===== config.mk =====
export PLATFORM = ihp-sg13g2
export DESIGN_NAME = ws281x_serializer
export DESIGN_NICKNAME = d
export VERILOG_FILES = /design/src/rtl/ws281x_pkg.sv /design/src/rtl/ws281x_lane_shift.sv /design/src/rtl/ws281x_serializer.sv
export SDC_FILE = /design/constraint.sdc
export NUM_CORES = 1
export LEC_CHECK = 0
export ABC_CLOCK_PERIOD_IN_PS = 3000
export BUFFER_PORTS_ARGS = -buffer_cell sg13g2_buf_2
export CAP_MARGIN = 25
export CORE_MARGIN = 20
export CORE_UTILIZATION = 59
export CTS_BUF_LIST = sg13g2_buf_8
export CTS_CLUSTER_SIZE = 6
export DETAILED_ROUTE_END_ITERATION = 6
export PLACE_DENSITY = 0.92
export SYNTH_ARGS = -nofsm -noshare
export SYNTH_HDL_FRONTEND = slang
export SYNTH_SLANG_ARGS = --single-unit
export TNS_END_PERCENT = 100

===== constraint.sdc =====
create_clock -name clk_in -period 3 [get_ports clk_in]
set_input_delay 0.3 -clock clk_in [delete_from_list [all_inputs] [get_ports clk_in]]
set_output_delay 0.3 -clock clk_in [all_outputs]
set_load 0.01 [all_outputs]

===== src/rtl/ws281x_pkg.sv =====
`default_nettype none
// ============================================================================
// ws281x_pkg : FSM encoding and default WS281x timing (50 MHz clock) shared
//              by the serializer and its per-lane shifters.  Rev 1.0
// ============================================================================
package ws281x_pkg;

    typedef enum logic [1:0] {
        IDLE = 2'd0,
        SEND = 2'd1,
        GAP  = 2'd2
    } state_t;

    localparam int unsigned T0H  = 18;
    localparam int unsigned T1H  = 35;
    localparam int unsigned TSUM = 63;
    localparam int unsigned TRST = 15000;

endpackage

`default_nettype wire


===== src/rtl/ws281x_lane_shift.sv =====
`default_nettype none
// ============================================================================
// ws281x_lane_shift : one lane's pixel shift register and registered NRZ
//                     pulse comparator, driven by the shared timing engine.
// Rev 1.0
// ============================================================================
module ws281x_lane_shift
    import ws281x_pkg::*;
#(
    parameter int WORD_W = 24,
    parameter int TIM_W  = 8
) (
    input  logic              clk_in,
    input  logic              rst_n_in,
    input  logic              load_i,
    input  logic              shift_i,
    input  logic              send_i,
    input  logic [TIM_W-1:0]  cyc_i,
    input  logic [TIM_W-1:0]  t0h_i,
    input  logic [TIM_W-1:0]  t1h_i,
    input  logic [WORD_W-1:0] data_i,
    output logic              code_o
);

    logic [WORD_W-1:0] sr_q;
    logic [WORD_W-1:0] sr_d;
    logic              code_q;
    logic              code_d;
    logic [TIM_W-1:0]  thr;

    // The comparator looks at next-cycle values so the line is registered
    // yet already valid in the first cycle after a load or shift.
    always_comb begin
        sr_d = sr_q;
        if (load_i) begin
            sr_d = data_i;
        end else if (shift_i) begin
            sr_d = {sr_q[WORD_W-2:0], 1'b0};
        end
        thr    = sr_d[WORD_W-1] ? t1h_i : t0h_i;
        code_d = send_i && (cyc_i < thr);
    end

    always_ff @(posedge clk_in or negedge rst_n_in) begin
        if (!rst_n_in) begin
            sr_q   <= '0;
            code_q <= 1'b0;
        end else begin
            sr_q   <= sr_d;
            code_q <= code_d;
        end
    end

    assign code_o = code_q;

endmodule

`default_nettype wire


===== src/rtl/ws281x_serializer.sv =====
`default_nettype none
// ============================================================================
// ws281x_serializer : multi-lane WS281x NRZ line encoder with a shared bit
//                     timing engine and a programmable frame latch gap.
// Rev 1.0
// ============================================================================
module ws281x_serializer
    import ws281x_pkg::*;
#(
    parameter int CH_NUM = 4,
    parameter int WORD_W = 24,
    parameter int TIM_W  = 8,
    parameter int RST_W  = 16
) (
    input  logic                     clk_in,
    input  logic                     rst_n_in,
    input  logic [TIM_W-1:0]         t0h_cnt_in,
    input  logic [TIM_W-1:0]         t1h_cnt_in,
    input  logic [TIM_W-1:0]         tim_sum_in,
    input  logic [RST_W-1:0]         rst_cnt_in,
    input  logic                     word_vld_in,
    input  logic                     word_last_in,
    input  logic [CH_NUM*WORD_W-1:0] word_data_in,
    output logic                     word_rdy_out,
    output logic [CH_NUM-1:0]        bit_code_out,
    output logic                     word_done_out,
    output logic                     frame_done_out,
    output logic                     underrun_out
);

    localparam int IDX_W = (WORD_W > 1) ? $clog2(WORD_W) : 1;

    state_t             state_q,  state_d;
    logic [TIM_W-1:0]   cyc_q,    cyc_d;
    logic [IDX_W-1:0]   idx_q,    idx_d;
    logic [RST_W-1:0]   gap_q,    gap_d;
    logic               last_q,   last_d;
    logic [TIM_W-1:0]   t0h_q,    t0h_d;
    logic [TIM_W-1:0]   t1h_q,    t1h_d;
    logic [TIM_W-1:0]   period_q, period_d;
    logic [RST_W-1:0]   rstc_q,   rstc_d;
    logic               word_done_q, word_done_d;
    logic               frame_done_q, frame_done_d;
    logic               underrun_q, underrun_d;

    logic               lane_load;
    logic               lane_shift;
    logic               accept;
    logic               bit_end;
    logic               word_end;
    logic [TIM_W-1:0]   period_in;

    assign period_in = (tim_sum_in < TIM_W'(2)) ? TIM_W'(2) : tim_sum_in;
    assign bit_end   = (state_q == SEND) && (cyc_q == period_q - TIM_W'(1));
    assign word_end  = bit_end && (idx_q == IDX_W'(WORD_W - 1));

    // Reset gates ready so nothing upstream sees a handshake while held.
    assign word_rdy_out = rst_n_in && ((state_q == IDLE) || (word_end && !last_q));
    assign accept       = word_vld_in && word_rdy_out;

    always_comb begin
        state_d      = state_q;
        cyc_d        = cyc_q;
        idx_d        = idx_q;
        gap_d        = gap_q;
        last_d       = last_q;
        t0h_d        = t0h_q;
        t1h_d        = t1h_q;
        period_d     = period_q;
        rstc_d       = rstc_q;
        word_done_d  = 1'b0;
        frame_done_d = 1'b0;
        underrun_d   = 1'b0;
        lane_load    = 1'b0;
        lane_shift   = 1'b0;

        if (accept) begin
            t0h_d    = t0h_cnt_in;
            t1h_d    = t1h_cnt_in;
            period_d = period_in;
            rstc_d   = rst_cnt_in;
            last_d   = word_last_in;
        end

        case (state_q)
            IDLE: begin
                if (accept) begin
                    state_d   = SEND;
                    lane_load = 1'b1;
                    cyc_d     = '0;
                    idx_d     = '0;
                end
            end
            SEND: begin
                if (bit_end) begin
                    cyc_d = '0;
                    if (word_end) begin
                        word_done_d = 1'b1;
                        idx_d       = '0;
                        if (last_q) begin
                            if (rstc_q != '0) begin
                                state_d = GAP;
                                gap_d   = '0;
                            end else begin
                                state_d      = IDLE;
                                frame_done_d = 1'b1;
                            end
                        end else if (accept) begin
                            lane_load = 1'b1;
                        end else begin
                            state_d    = IDLE;
                            underrun_d = 1'b1;
                        end
                    end else begin
                        idx_d      = idx_q + IDX_W'(1);
                        lane_shift = 1'b1;
                    end
                end else begin
                    cyc_d = cyc_q + TIM_W'(1);
                end
            end
            GAP: begin
                if (gap_q == rstc_q - RST_W'(1)) begin
                    state_d      = IDLE;
                    frame_done_d = 1'b1;
                end else begin
                    gap_d = gap_q + RST_W'(1);
                end
            end
            default: state_d = IDLE;
        endcase
    end

    always_ff @(posedge clk_in or negedge rst_n_in) begin
        if (!rst_n_in) begin
            state_q      <= IDLE;
            cyc_q        <= '0;
            idx_q        <= '0;
            gap_q        <= '0;
            last_q       <= 1'b0;
            t0h_q        <= '0;
            t1h_q        <= '0;
            period_q     <= '0;
            rstc_q       <= '0;
            word_done_q  <= 1'b0;
            frame_done_q <= 1'b0;
            underrun_q   <= 1'b0;
        end else begin
            state_q      <= state_d;
            cyc_q        <= cyc_d;
            idx_q        <= idx_d;
            gap_q        <= gap_d;
            last_q       <= last_d;
            t0h_q        <= t0h_d;
            t1h_q        <= t1h_d;
            period_q     <= period_d;
            rstc_q       <= rstc_d;
            word_done_q  <= word_done_d;
            frame_done_q <= frame_done_d;
            underrun_q   <= underrun_d;
        end
    end

    for (genvar k = 0; k < CH_NUM; k++) begin : g_lane
        ws281x_lane_shift #(
            .WORD_W (WORD_W),
            .TIM_W  (TIM_W)
        ) u_lane (
            .clk_in   (clk_in),
            .rst_n_in (rst_n_in),
            .load_i   (lane_load),
            .shift_i  (lane_shift),
            .send_i   (state_d == SEND),
            .cyc_i    (cyc_d),
            .t0h_i    (t0h_d),
            .t1h_i    (t1h_d),
            .data_i   (word_data_in[k*WORD_W +: WORD_W]),
            .code_o   (bit_code_out[k])
        );
    end

    assign word_done_out  = word_done_q;
    assign frame_done_out = frame_done_q;
    assign underrun_out   = underrun_q;

endmodule

`default_nettype wire

==> flow_summary_export.csv, run 1 <==
group,metric,value,unit
power_and_ir_drop,p_switching,2.09,mW
sta,clock.fmax,369,MHz
final_layout,syn_to_final_growth,14.9,%
synth,dominant_register_cell_in_the_synthesized_netlist,"sg13g2_dfrbpq_1",
cts,cts.clk_slew.worst_paths,0.03,ns
synth,synthesis.nets,1169,
sta,totalNegativeSetupSlack,0,ns
power_and_ir_drop,power_report.internal_total,6.49,mW
floorplanning,well_tap_count,0,
synth,syn_area_per_cell,16.3,sq um
final_layout,layout-drive-gt1-share,0.173,
drt,drt_first_pass_iters,5,
power_and_ir_drop,vdd.ir_drop.worst,0.00517,V
sta,slew_violations,0,
cts,postCtsHoldBufs,0,
cts,cts_made_buffers,49,
place,final_gp_congestion,0.576,
drt,finalWirelength,33900,um
drt,residual_drc,0,
sta,worst_pin_slew,0.405,ns
global_routing,use_metal3,0.154,
flow_run,drv.max_cap_violation_count,0,
cts,worstSkewPairLatency,0.31,ns
power_and_ir_drop,power.share.clock,0.221,
global_routing,globalRoutemetal2Util,0.266,
power_and_ir_drop,power_switching_share,0.244,
critical_path,critPathMostFrequentCell,"sg13g2_o21ai_1",
critical_path,cp.required,3.19,ns
floorplanning,core.rowCount,43,
drt,drt.antenna.violating_nets,0,
sta,timing.final.crit_share,0.904,
critical_path,worstSetupStartpointType,"flip-flop",
sta,unrepaired_setup_endpoints_after_global_routing,"false",
sta,final_hold_viols,0,
critical_path,timing.critical_path.arrival,2.90,ns
global_routing,grt_first_pass_wirelength,53300,um
sta,fanout_violations,1,
power_and_ir_drop,leakagePower,641,nW
synth,synth_cell_type_count,36,
critical_path,path_max_fanout,7,
global_routing,metal4_routing_resource_usage_after_global_routing,0.00222,
floorplanning,floorplan.die_area,43600,sq um
floorplanning,die_w,209,um
global_routing,maximum_number_of_pins_on_one_net_before_global_route_repair,17,
floorplanning,start_util,0.614,
drt,first_iter_violations,577,
final_layout,finish.net_count,1377,
power_and_ir_drop,power.sequential.fraction,0.562,
sta,finalSetupViolCount,0,
cts,cts-root-to-sink-buffers,3,
drt,post_drt_wl_per_cell,27.1,um
cts,cts_tree,"built",
synth,post_synth_inst_count,1029,
synth,yosysSeqAreaShare,0.510,
critical_path,worstSetupEndpointType,"flip-flop",
drt,vias,8127,
min_path,hold_path_class,"in2reg",
final_layout,final.fill_count,1219,
cts,root_buffer,"sg13g2_buf_8",
cts,htreeDepth,5,
global_routing,antenna_found_initial,0,
global_routing,global_route.peak_usage_layer,"Metal2",
critical_path,crit_slowest_cell,"sg13g2_or4_2",
place,port-buffer-count,147,
critical_path,timing.setup.critical_path_class,"reg2reg",
global_routing,first_global_vias,8075,
drt,routed_via_density,6.50,
power_and_ir_drop,combPwrFrac,0.216,
synth,ys.warnings.count,1,
floorplanning,core,27400,sq um
sta,finalWorstPathRequiredPeriod,2.71,ns
final_layout,final_antenna_diode_count,0,
outcome,outcome,"finished, violations left",
synth,synth_seq_cells,175,
place,detailedPlacementHpwl,25900,um
outcome,failed_checks,"max-fanout violations",
sta,finalClockSkew,0.0107,ns
cts,clkSinkCount,175,
final_layout,final_core_util,0.706,
floorplanning,design.portCount,148,
critical_path,crit_chain,"nor4_2 -> nor2b_2 -> xnor2_1 -> or4_2 -> o21ai_1 -> buf_2 -> buf_1 -> nand2_1 -> a221oi_1 -> o21ai_1 -> nand4_1 -> nand4_1 -> o21ai_1 -> nand3_1 -> nand3_1",
synth,post_synth_instance_area,16800,sq um
power_and_ir_drop,power_per_cell_area,444,nW/um^2
critical_path,worst_path_largest_cell_delay,0.29,ns
sta,headroom_to_the_max_slew_limit,0.839,
floorplanning,die-height,209,um
cts,cts_repair_resize_count,0,
global_routing,grt-ovfl-total,0,
global_routing,grt_use_total,0.102,
[metrics by stage]
step	cells	hold WS (ns)	cell area, sq um	setup WS, ns	power, mW
floorplan	1029	0.266	16800	0.653	6.16
global placement	1184	0.275	18100	0.280	6.53
detailed placement	1184	0.279	18100	0.175	6.66
CTS	1248	0.136	19300	0.153	8.58
global route	1250	0.130	19300	0.147	8.98
finish	1250	0.154	19300	0.287	8.59
[power by group through the flow]
stage	combinational (mW)	sequential [mW]	clock, mW
3_3_place_gp	1.72	4.82	0
5_1_grt	2.06	4.91	2.02
2_1_floorplan	1.48	4.69	0
6_report	1.86	4.83	1.90
3_5_place_dp	1.81	4.85	0
4_1_cts	1.84	4.83	1.91
[what timing repair did]
item / CTS / global route
setup buffers: 0 / 2
endpoints found under the hold margin: 0 / 0
setup endpoints to repair: 0 / 38
[cells in the mapped netlist (4+ instances only)]
cell             count  area share
sg13g2_a21o_1       12      0.0091
sg13g2_a21oi_1      29       0.016
sg13g2_a221oi_1      6      0.0052
sg13g2_a22oi_1      96       0.062
sg13g2_and2_1       20       0.011
sg13g2_buf_1        55       0.024
sg13g2_buf_2        19       0.010
sg13g2_buf_4         9      0.0078
sg13g2_dfrbpq_1    175        0.51
sg13g2_inv_1        27      0.0087
sg13g2_mux2_1       59       0.064
sg13g2_nand2_1     224       0.097
sg13g2_nand2b_1     28       0.015
sg13g2_nand3_1      21       0.011
sg13g2_nand3b_1      9      0.0068
sg13g2_nand4_1       9      0.0058
sg13g2_nor2_1       48       0.021
sg13g2_nor2b_1      13      0.0070
sg13g2_nor3_1       19       0.010
sg13g2_nor4_1        8      0.0052
sg13g2_o21ai_1      84       0.045
sg13g2_or2_1         9      0.0049
sg13g2_or3_1         5      0.0038
sg13g2_or4_1         4      0.0035
sg13g2_xnor2_1      11      0.0095
sg13g2_xor2_1       10      0.0086
[worst max-delay path, delay by kind of cell, from the launching register on]
family	cells	cell delay [ns]
DFF	1	0.23
buffers and inverters	2	0.27
and+or+nand+nor	8	1.26
AOI/OAI and AO/OA	4	0.70
xor gates and xnor gates	1	0.13
[registers in the layout, summed over array words and instances (netlist names)]
register and count:
g_lane.u_lane.sr_q 96, gap_q 16, rstc_q 16, cyc_q 8, period_q 8, t0h_q 8
t1h_q 8, idx_q 5, g_lane.u_lane.code_o 4, state_q 2, frame_done_out 1, last_q 1
underrun_out 1, word_done_out 1
[layout by cell type (no fill, tap or decap)]
cell | netlist | final
sg13g2_dfrbpq_1 | 175 | 175
sg13g2_or4_2 | 1 | 1
sg13g2_and4_1 | 2 | 2
sg13g2_inv_2 | 2 | 2
sg13g2_nand2b_1 | 28 | 28
sg13g2_xnor2_1 | 11 | 11
sg13g2_a21oi_1 | 29 | 29
sg13g2_a221oi_1 | 6 | 6
sg13g2_or2_1 | 9 | 9
sg13g2_nor2b_2 | 1 | 1
sg13g2_nand3_1 | 21 | 21
sg13g2_nand2_1 | 224 | 224
sg13g2_or3_1 | 5 | 5
sg13g2_nand4_1 | 9 | 9
sg13g2_o21ai_1 | 84 | 84
sg13g2_or4_1 | 4 | 4
sg13g2_nor3_1 | 19 | 19
sg13g2_buf_1 | 55 | 88
sg13g2_and2_1 | 20 | 20
sg13g2_mux2_1 | 59 | 59
sg13g2_nor4_1 | 8 | 8
sg13g2_xor2_1 | 10 | 10
sg13g2_nor2b_1 | 13 | 13
sg13g2_mux2_2 | 1 | 1
sg13g2_a22oi_1 | 96 | 96
sg13g2_buf_8 | 3 | 49
sg13g2_and3_2 | 1 | 1
sg13g2_a21o_1 | 12 | 12
sg13g2_and3_1 | 3 | 3
sg13g2_a21oi_2 | 3 | 3
sg13g2_nand3b_1 | 9 | 9
sg13g2_nor2_1 | 48 | 48
sg13g2_buf_2 | 19 | 155
sg13g2_nor4_2 | 3 | 3
sg13g2_inv_1 | 27 | 42
[cells by family (layout without fill, tap and decap cells)]
| logic type | count (synthesis) | in the layout | share of synthesized area |
|---|---|---|---|
| AOI/OAI and AO/OA | 230 | 230 | 0.140 |
| muxes | 60 | 60 | 0.0648 |
| and+or+nand+nor | 428 | 428 | 0.212 |
| buffers and inverters | 115 | 336 | 0.0556 |
| DFF | 175 | 175 | 0.510 |
| xor gates and xnor gates | 21 | 21 | 0.0181 |
[routing by layer]
layer   wire [um]  up-vias
Metal1          -     4127
Metal2      17800     3683
Metal3      14300      313
Metal4       1690        4
Metal5         43        -
[worst paths after layout]
path                                            from                   endpoint  slack (ns)  depth (start not counted)
max                                      period_q[1]    g_lane[2].u_lane.code_o        0.29                         15
min                                  word_data_in[0]   g_lane[0].u_lane.sr_q[0]        0.15                          3
max reg2reg                              period_q[1]    g_lane[2].u_lane.code_o        0.29                         15
min reg2reg                g_lane[3].u_lane.sr_q[22]  g_lane[3].u_lane.sr_q[22]        0.28                          2
max in group asynchronous                   rst_n_in   g_lane[0].u_lane.sr_q[4]        1.49                          6
min in group asynchronous                   rst_n_in                   t0h_q[4]        0.46                          2
[layout make-up]
type	count	area, sq um	share of cell area
Clock inverter	15	81.6	0.00422
Clock buffer	49	1160	0.0598
Timing Repair Buffer	243	2040	0.106
Sequential cell	175	8570	0.443
Multi-Input combinational cell	739	7320	0.378
Inverter	29	161	0.00835
Power figures use the tool's default switching activity.
==> run 2, diff against run 1 <==
--- a/config.mk
+++ b/config.mk
@@ -5,16 +5,16 @@
 export SDC_FILE = /design/constraint.sdc
 export NUM_CORES = 1
 export LEC_CHECK = 0
-export ABC_CLOCK_PERIOD_IN_PS = 3000
+export ABC_CLOCK_PERIOD_IN_PS = 3500
 export BUFFER_PORTS_ARGS = -buffer_cell sg13g2_buf_2
 export CAP_MARGIN = 25
 export CORE_MARGIN = 20
-export CORE_UTILIZATION = 59
+export CORE_UTILIZATION = 60
 export CTS_BUF_LIST = sg13g2_buf_8
 export CTS_CLUSTER_SIZE = 6
 export DETAILED_ROUTE_END_ITERATION = 6
-export PLACE_DENSITY = 0.92
+export PLACE_DENSITY = 0.93
 export SYNTH_ARGS = -nofsm -noshare
 export SYNTH_HDL_FRONTEND = slang
 export SYNTH_SLANG_ARGS = --single-unit
-export TNS_END_PERCENT = 100
+export TNS_END_PERCENT = 30
==> constraint.sdc (replaced) <==
create_clock -name clk_in -period 3.5 [get_ports clk_in]
set_input_delay 0.175 -clock clk_in [delete_from_list [all_inputs] [get_ports clk_in]]
set_output_delay 0.175 -clock clk_in [all_outputs]
set_load 0.01 [all_outputs]
==> run 2 against run 1 <==
The flow still finishes with violations (max-fanout violations). Via count is 2.8% higher. Setup slack better by 0.19 ns. Sequential cell count stayed put. Clock power is 14% lower. Sequential share of layout area hardly changed. Cell count hardly changed. Count of clock-buffer cells in the layout stayed put. Die area is 1.4% lower. Register-to-register slack better by 0.19 ns.
==> flow_summary_export.csv, run 2 (synthesis gave the netlist of run 1 again) <==
group,metric,value,unit
floorplanning,core.rowCount,43,
final_layout,final_antenna_diode_count,0,
final_layout,final_core_util,0.712,
sta,unrepaired_setup_endpoints_after_global_routing,"false",
critical_path,ff2ff_setup_slack,0.47,ns
cts,cts.clk_slew.worst_paths,0.03,ns
drt,first_iter_violations,569,
final_layout,final_cell_mix,"sg13g2_nand2_1 (224), sg13g2_dfrbpq_1 (175), sg13g2_buf_2 (147)",
critical_path,worstSetupEndpointType,"flip-flop",
floorplanning,floorplan.die_area,43000,sq um
sta,clock.fmax,330,MHz
sta,headroom_to_the_max_slew_limit,0.817,
flow_run,drv.max_cap_violation_count,0,
cts,worstSkewPairLatency,0.31,ns
place,final_gp_congestion,0.574,
critical_path,timing.critical_path.arrival,3.21,ns
cts,post-cts-setup-buffer-count,0,
cts,cts_made_buffers,49,
place,pre_cts_slack,0.497,ns
final_layout,layout-drive-gt1-share,0.166,
outcome,outcome,"finished, violations left",
sta,worst_pin_slew,0.459,ns
sta,totalNegativeSetupSlack,0,ns
cts,htreeDepth,5,
final_layout,syn_to_final_growth,14.9,%
global_routing,grt-ovfl-total,0,
floorplanning,well_tap_count,0,
critical_path,path_max_fanout,8,
cts,postCtsHoldBufs,0,
final_layout,finish.net_count,1378,
sta,finalSetupViolCount,0,
power_and_ir_drop,vdd.ir_drop.worst,0.00679,V
final_layout,largest_register_ffs,96,
cts,cts_repair_resize_count,0,
min_path,hold_path_class,"in2reg",
final_layout,final.fill_count,1190,
sta,finalClockSkew,0.00617,ns
critical_path,cp.required,3.69,ns
final_layout,top_regs,"g_lane.u_lane.sr_q x96, gap_q x16, rstc_q x16",
outcome,failed_checks,"max-fanout violations",
floorplanning,die-height,207,um
sta,final_hold_viols,0,
drt,finalWirelength,34700,um
critical_path,worstSetupStartpointType,"flip-flop",
global_routing,maximum_number_of_pins_on_one_net_before_global_route_repair,17,
critical_path,timing.setup.critical_path_class,"reg2reg",
global_routing,antenna_found_initial,0,
floorplanning,die_w,207,um
final_layout,top_register,"g_lane.u_lane.sr_q",
sta,timing.final.crit_share,0.865,
sta,finalHoldWorstSlack,0.0316,ns
power_and_ir_drop,power_per_cell_area,383,nW/um^2
sta,finalWorstPathRequiredPeriod,3.03,ns
sta,timing.final.ws_setup,0.474,ns
floorplanning,core,27200,sq um
drt,routed_via_density,6.68,
cts,cts_tree,"built",
cts,root_buffer,"sg13g2_buf_8",
sta,fanout_violations,1,
place,port-buffer-count,147,
floorplanning,design.portCount,148,
drt,drt_first_pass_iters,5,
drt,drt.antenna.violating_nets,0,
drt,vias,8355,
power_and_ir_drop,post-layout-total-power,7.40,mW
global_routing,grt_use_total,0.109,
cts,clkSinkCount,175,
drt,post_drt_wl_per_cell,27.8,um
drt,residual_drc,0,
floorplanning,start_util,0.620,
sta,slew_violations,0,
place,detailedPlacementHpwl,26300,um
power_and_ir_drop,leakagePower,627,nW
cts,cts-root-to-sink-buffers,3,
global_routing,grt_first_pass_wirelength,54900,um
final_layout,final_common_cell,"sg13g2_nand2_1",
global_routing,first_global_vias,8327,
[run 2: cell types whose count changed in the layout (fill, tap and decap cells not counted)]
cell,delta
sg13g2_buf_1,+9
sg13g2_buf_2,-8
[run 2: layout make-up]
type / instances / area, sq um / share of cell area
timing repair buffer: 244 / 2040 / 0.105
multi-input combinational: 739 / 7320 / 0.379
clock buffer: 49 / 1160 / 0.0598
inverter: 29 / 161 / 0.00836
sequential: 175 / 8570 / 0.444
clock inverter: 15 / 81.6 / 0.00422
[run 2: worst max-delay path, cell delays in order, from the launching register on]
cell,delay (ns)
sg13g2_dfrbpq_1,0.23
sg13g2_nor4_2,0.24
sg13g2_nor2b_2,0.17
sg13g2_xnor2_1,0.12
sg13g2_or4_2,0.28
sg13g2_o21ai_1,0.26
sg13g2_buf_1,0.24
sg13g2_buf_1,0.22
sg13g2_buf_1,0.24
sg13g2_mux2_1,0.25
sg13g2_nor2_1,0.08
sg13g2_a21oi_1,0.08
sg13g2_and2_1,0.11
sg13g2_or4_1,0.22
sg13g2_a21oi_1,0.09
sg13g2_o21ai_1,0.07
[run 2: metal layers]
layer,vias up,part of all wire,GRT usage,wire length (um)
Metal4,8,0.053,0.00512,1850
Metal2,3881,0.52,0.281,18000
Metal5,-,0.0014,0,48
Metal1,4131,-,-,-
Metal3,335,0.43,0.164,14800
[run 2: path summary, 6_finish.rpt]
kind                                           startpoint                         to  depth (start not counted)
min in group asynchronous                        rst_n_in                   cyc_q[4]                          1
worst min-delay path                     word_data_in[48]   g_lane[2].u_lane.sr_q[0]                          3
worst max register to register                period_q[1]    g_lane[0].u_lane.code_o                         15
worst max-delay path                          period_q[1]    g_lane[0].u_lane.code_o                         15
worst min register to register  g_lane[3].u_lane.sr_q[22]  g_lane[3].u_lane.sr_q[22]                          2
max in group asynchronous                        rst_n_in                   idx_q[0]                          7
[run 2: through the flow]
step	area, sq um	instances
finish	19300	1251
global route	19300	1251
CTS	19300	1251
detailed placement	18100	1187
global placement	18100	1187
floorplan	16800	1029
[run 2: power breakdown]
part,switching [mW],total [mW],internal [mW]
clock network,0.599,1.64,1.04
registers,0.354,4.15,3.80
logic,0.881,1.61,0.730
total,1.83,7.40,5.56
==> run 3, diff against run 2 <==
--- a/config.mk
+++ b/config.mk
@@ -7,14 +7,16 @@
 export LEC_CHECK = 0
 export ABC_CLOCK_PERIOD_IN_PS = 3500
 export BUFFER_PORTS_ARGS = -buffer_cell sg13g2_buf_2
-export CAP_MARGIN = 25
+export CAP_MARGIN = 20
 export CORE_MARGIN = 20
 export CORE_UTILIZATION = 60
 export CTS_BUF_LIST = sg13g2_buf_8
+export CTS_CLUSTER_DIAMETER = 200
 export CTS_CLUSTER_SIZE = 6
 export DETAILED_ROUTE_END_ITERATION = 6
-export PLACE_DENSITY = 0.93
+export PLACE_DENSITY = 0.92
 export SYNTH_ARGS = -nofsm -noshare
 export SYNTH_HDL_FRONTEND = slang
+export SYNTH_HIERARCHICAL = 1
 export SYNTH_SLANG_ARGS = --single-unit
 export TNS_END_PERCENT = 30
==> run 3 against run 2 <==
The run still ends with max-fanout violations unresolved. Setup slack better by 0.0080 ns. Cell count up 19%. Clock power about the same. Count of clock-buffer cells in the layout unchanged. Power up 2.0%. Register-to-register slack about the same. Critical path type unchanged. Critical endpoint is now g_lane[0].u_lane/sr_q[4].
==> flow_summary_export.csv, run 3 <==
group,metric,value,unit
drt,first_iter_violations,638,
drt,post_drt_wl_per_cell,25.8,um
cts,cts.clk_slew.worst_paths,0.03,ns
drt,wl_metal3,15300,um
critical_path,critPathTopFamily,"buffers and inverters",
power_and_ir_drop,vdd.ir_drop.worst,0.00510,V
outcome,outcome,"finished, violations left",
global_routing,antenna_found_initial,0,
power_and_ir_drop,leakagePower,720,nW
final_layout,final_instance_area,21800,sq um
sta,final_hold_viols,0,
global_routing,grt-ovfl-total,0,
final_layout,layoutNonFillerInstCount,1487,
sta,headroom_to_the_max_slew_limit,0.819,
drt,finalWirelength,38300,um
floorplanning,core.rowCount,46,
synth,post_synth_inst_count,1216,
sta,slew_violations,0,
critical_path,critPathMostFrequentCell,"sg13g2_buf_1",
drt,residual_drc,0,
floorplanning,design.portCount,148,
sta,finalWorstPathRequiredPeriod,3.02,ns
sta,worst_pin_slew,0.453,ns
synth,yosysSeqAreaShare,0.453,
cts,cts-root-to-sink-buffers,3,
global_routing,grt_first_pass_wirelength,59100,um
flow_run,drv.max_cap_violation_count,0,
place,placement.cell_area,20300,sq um
critical_path,cp.required,3.67,ns
floorplanning,core,30800,sq um
synth,netlist.area_leader.share,0.453,
synth,synth_cell_type_count,35,
cts,cts_made_buffers,49,
floorplanning,well_tap_count,0,
final_layout,seq_area,8570,sq um
synth,synthesis.nets,1356,
sta,fanout_violations,1,
final_layout,final_common_cell,"sg13g2_dfrbpq_1",
final_layout,final_antenna_diode_count,0,
cts,worstSkewPairLatency,0.31,ns
synth,synth_area_leaders,"sg13g2_dfrbpq_1 (45%), sg13g2_mux2_1 (8.0%), sg13g2_o21ai_1 (6.9%), sg13g2_nor2b_1 (5.5%), sg13g2_a21oi_1 (5.2%)",
power_and_ir_drop,power_per_cell_area,346,nW/um^2
sta,unrepaired_setup_endpoints_after_global_routing,"false",
final_layout,layout-drive-gt1-share,0.143,
outcome,failed_checks,"max-fanout violations",
synth,synthTopCellsByCount,"sg13g2_dfrbpq_1 (175), sg13g2_o21ai_1 (143), sg13g2_nand2_1 (130)",
critical_path,timing.critical_path.arrival,3.19,ns
place,detailedPlacementHpwl,27700,um
sta,clock.fmax,331,MHz
floorplanning,start_util,0.615,
drt,drt_first_pass_iters,5,
final_layout,multiInputGateArea,9150,sq um
synth,most_frequent_cell_after_synthesis,"sg13g2_dfrbpq_1",
synth,synth_seq_cells,175,
drt,metal4_length,2220,um
cts,root_buffer,"sg13g2_buf_8",
sta,finalClockSkew,0.0107,ns
critical_path,path_max_fanout,8,
floorplanning,floorplan.die_area,47400,sq um
synth,ys.warnings.count,7,
critical_path,crit_chain,"nor4_2 -> xor2_1 -> a221oi_1 -> nor4_2 -> nand2_2 -> nor2_2 -> o21ai_1 -> inv_1 -> buf_2 -> buf_1 -> buf_1 -> buf_1 -> buf_1 -> buf_1 -> buf_1 -> nand2_1 -> o21ai_1",
critical_path,timing.critical_path.buf_inv,8,
synth,syn_area_per_cell,15.6,sq um
floorplanning,die_w,218,um
cts,htreeDepth,5,
critical_path,worstSetupStartpointType,"flip-flop",
place,cell_count_after_placement,1408,
place,port-buffer-count,147,
final_layout,final_cell_mix,"sg13g2_dfrbpq_1 (175), sg13g2_buf_2 (148), sg13g2_o21ai_1 (143)",
critical_path,timing.setup.critical_path_class,"reg2reg",
synth,dominant_register_cell_in_the_synthesized_netlist,"sg13g2_dfrbpq_1",
critical_path,worstSetupEndpointType,"flip-flop",
global_routing,maximum_number_of_pins_on_one_net_before_global_route_repair,17,
drt,highest_layer,"Metal5",
drt,routed_via_density,6.48,
sta,timing.final.crit_share,0.862,
final_layout,syn_to_final_growth,15.1,%
floorplanning,die-height,218,um
critical_path,worst_path_largest_cell_delay,0.26,ns
sta,totalNegativeSetupSlack,0,ns
final_layout,final.fill_count,1336,
cts,cts_tree,"built",
drt,vias,9643,
cts,clkSinkCount,175,
critical_path,crit_slowest_cell,"sg13g2_nor4_2",
final_layout,top_register,"g_lane.u_lane/sr_q",
place,final_gp_congestion,0.543,
cts,cts_repair_resize_count,0,
sta,finalSetupViolCount,0,
synth,post_synth_instance_area,18900,sq um
final_layout,top_regs,"g_lane.u_lane/sr_q x96, gap_q x16, rstc_q x16",
drt,routedLengthmetal2,20800,um
final_layout,largest_register_ffs,96,
final_layout,finish.net_count,1614,
min_path,hold_path_class,"in2reg",
global_routing,grt_use_total,0.104,
global_routing,first_global_vias,9238,
drt,drt.antenna.violating_nets,0,
synth,cell_taking_the_most_area_after_synthesis,"sg13g2_dfrbpq_1",
==> run 3: changes by cell type after synthesis, moves of 8 or more <==
cell / delta
sg13g2_nand2_1: -94
sg13g2_buf_2: -12
sg13g2_a21oi_1: +80
sg13g2_o21ai_1: +59
sg13g2_nor2b_1: +102
sg13g2_a22oi_1: -74
sg13g2_inv_1: +37
sg13g2_mux2_1: +25
sg13g2_nand3_1: +23
sg13g2_nand4_1: +15
sg13g2_nand2b_1: +8
==> run 3: area by class of cell <==
class	count	share of cell area
Clock inverter	15	0.00375
Inverter	64	0.0160
Sequential cell	175	0.393
Timing Repair Buffer	286	0.114
Multi-Input combinational cell	898	0.420
Clock buffer	49	0.0530
==> run 3: cell families (layout without fill, tap and decap cells) <==
group / Yosys count / in the layout / share of synthesized area
buffers and inverters: 143 / 414 / 0.0639
DFF: 175 / 175 / 0.453
muxes: 88 / 88 / 0.0847
AOI/OAI and AO/OA: 285 / 285 / 0.141
and+or+nand+nor: 504 / 504 / 0.241
xor gates and xnor gates: 21 / 21 / 0.0161
==> run 3: metrics by stage <==
stage	utilization	setup WS [ns]	hold slack (ns)	total power [mW]
after floorplan	-	0.883	0.271	5.37
after global placement	0.659	0.736	0.296	5.74
after detailed placement	0.659	0.571	0.299	5.84
after CTS	0.700	0.560	0.00447	7.52
after global routing	0.708	0.150	0.00198	7.90
final	0.708	0.482	0.0337	7.54
==> run 3: worst paths after layout <==
check / from / slack [ns] / end / depth (start not counted)
max in group asynchronous: rst_n_in / 1.95 / rstc_q[2] / 7
hold / removal: word_data_in[22] / 0.03 / g_lane[0].u_lane/sr_q[22] / 3
setup reg to reg: period_q[1] / 0.48 / g_lane[0].u_lane/sr_q[4] / 17
setup / recovery: period_q[1] / 0.48 / g_lane[0].u_lane/sr_q[4] / 17
min in group asynchronous: rst_n_in / 0.33 / g_lane[0].u_lane/sr_q[9] / 2
hold reg to reg: g_lane[0].u_lane/sr_q[0] / 0.31 / g_lane[0].u_lane/sr_q[0] / 2
==> run 3: power by group <==
part | internal [mW] | switching [mW]
sequential | 3.63 | 0.273
clock | 1.04 | 0.601
combinational | 1.01 | 0.996
==> run 3: tightest hold or removal path: cells and delay by family <==
| kind | cells | cell delay, ns |
|---|---|---|
| AND/OR/NAND/NOR | 1 | 0.03 |
| AO/OA/AOI/OAI | 1 | 0.04 |
| buffers and inverters | 1 | 0.06 |
==> run 3: per-layer routing <==
layer / GRT usage / vias up
Metal5: 0 / -
Metal4: 0.00416 / 4
Metal3: 0.152 / 395
Metal2: 0.272 / 4385
Metal1: - / 4859
==> run 3: repair_timing <==
item | CTS | global route
setup buffers | 0 | 0
endpoints found under the hold margin | 0 | 15
hold buffers | 0 | 15
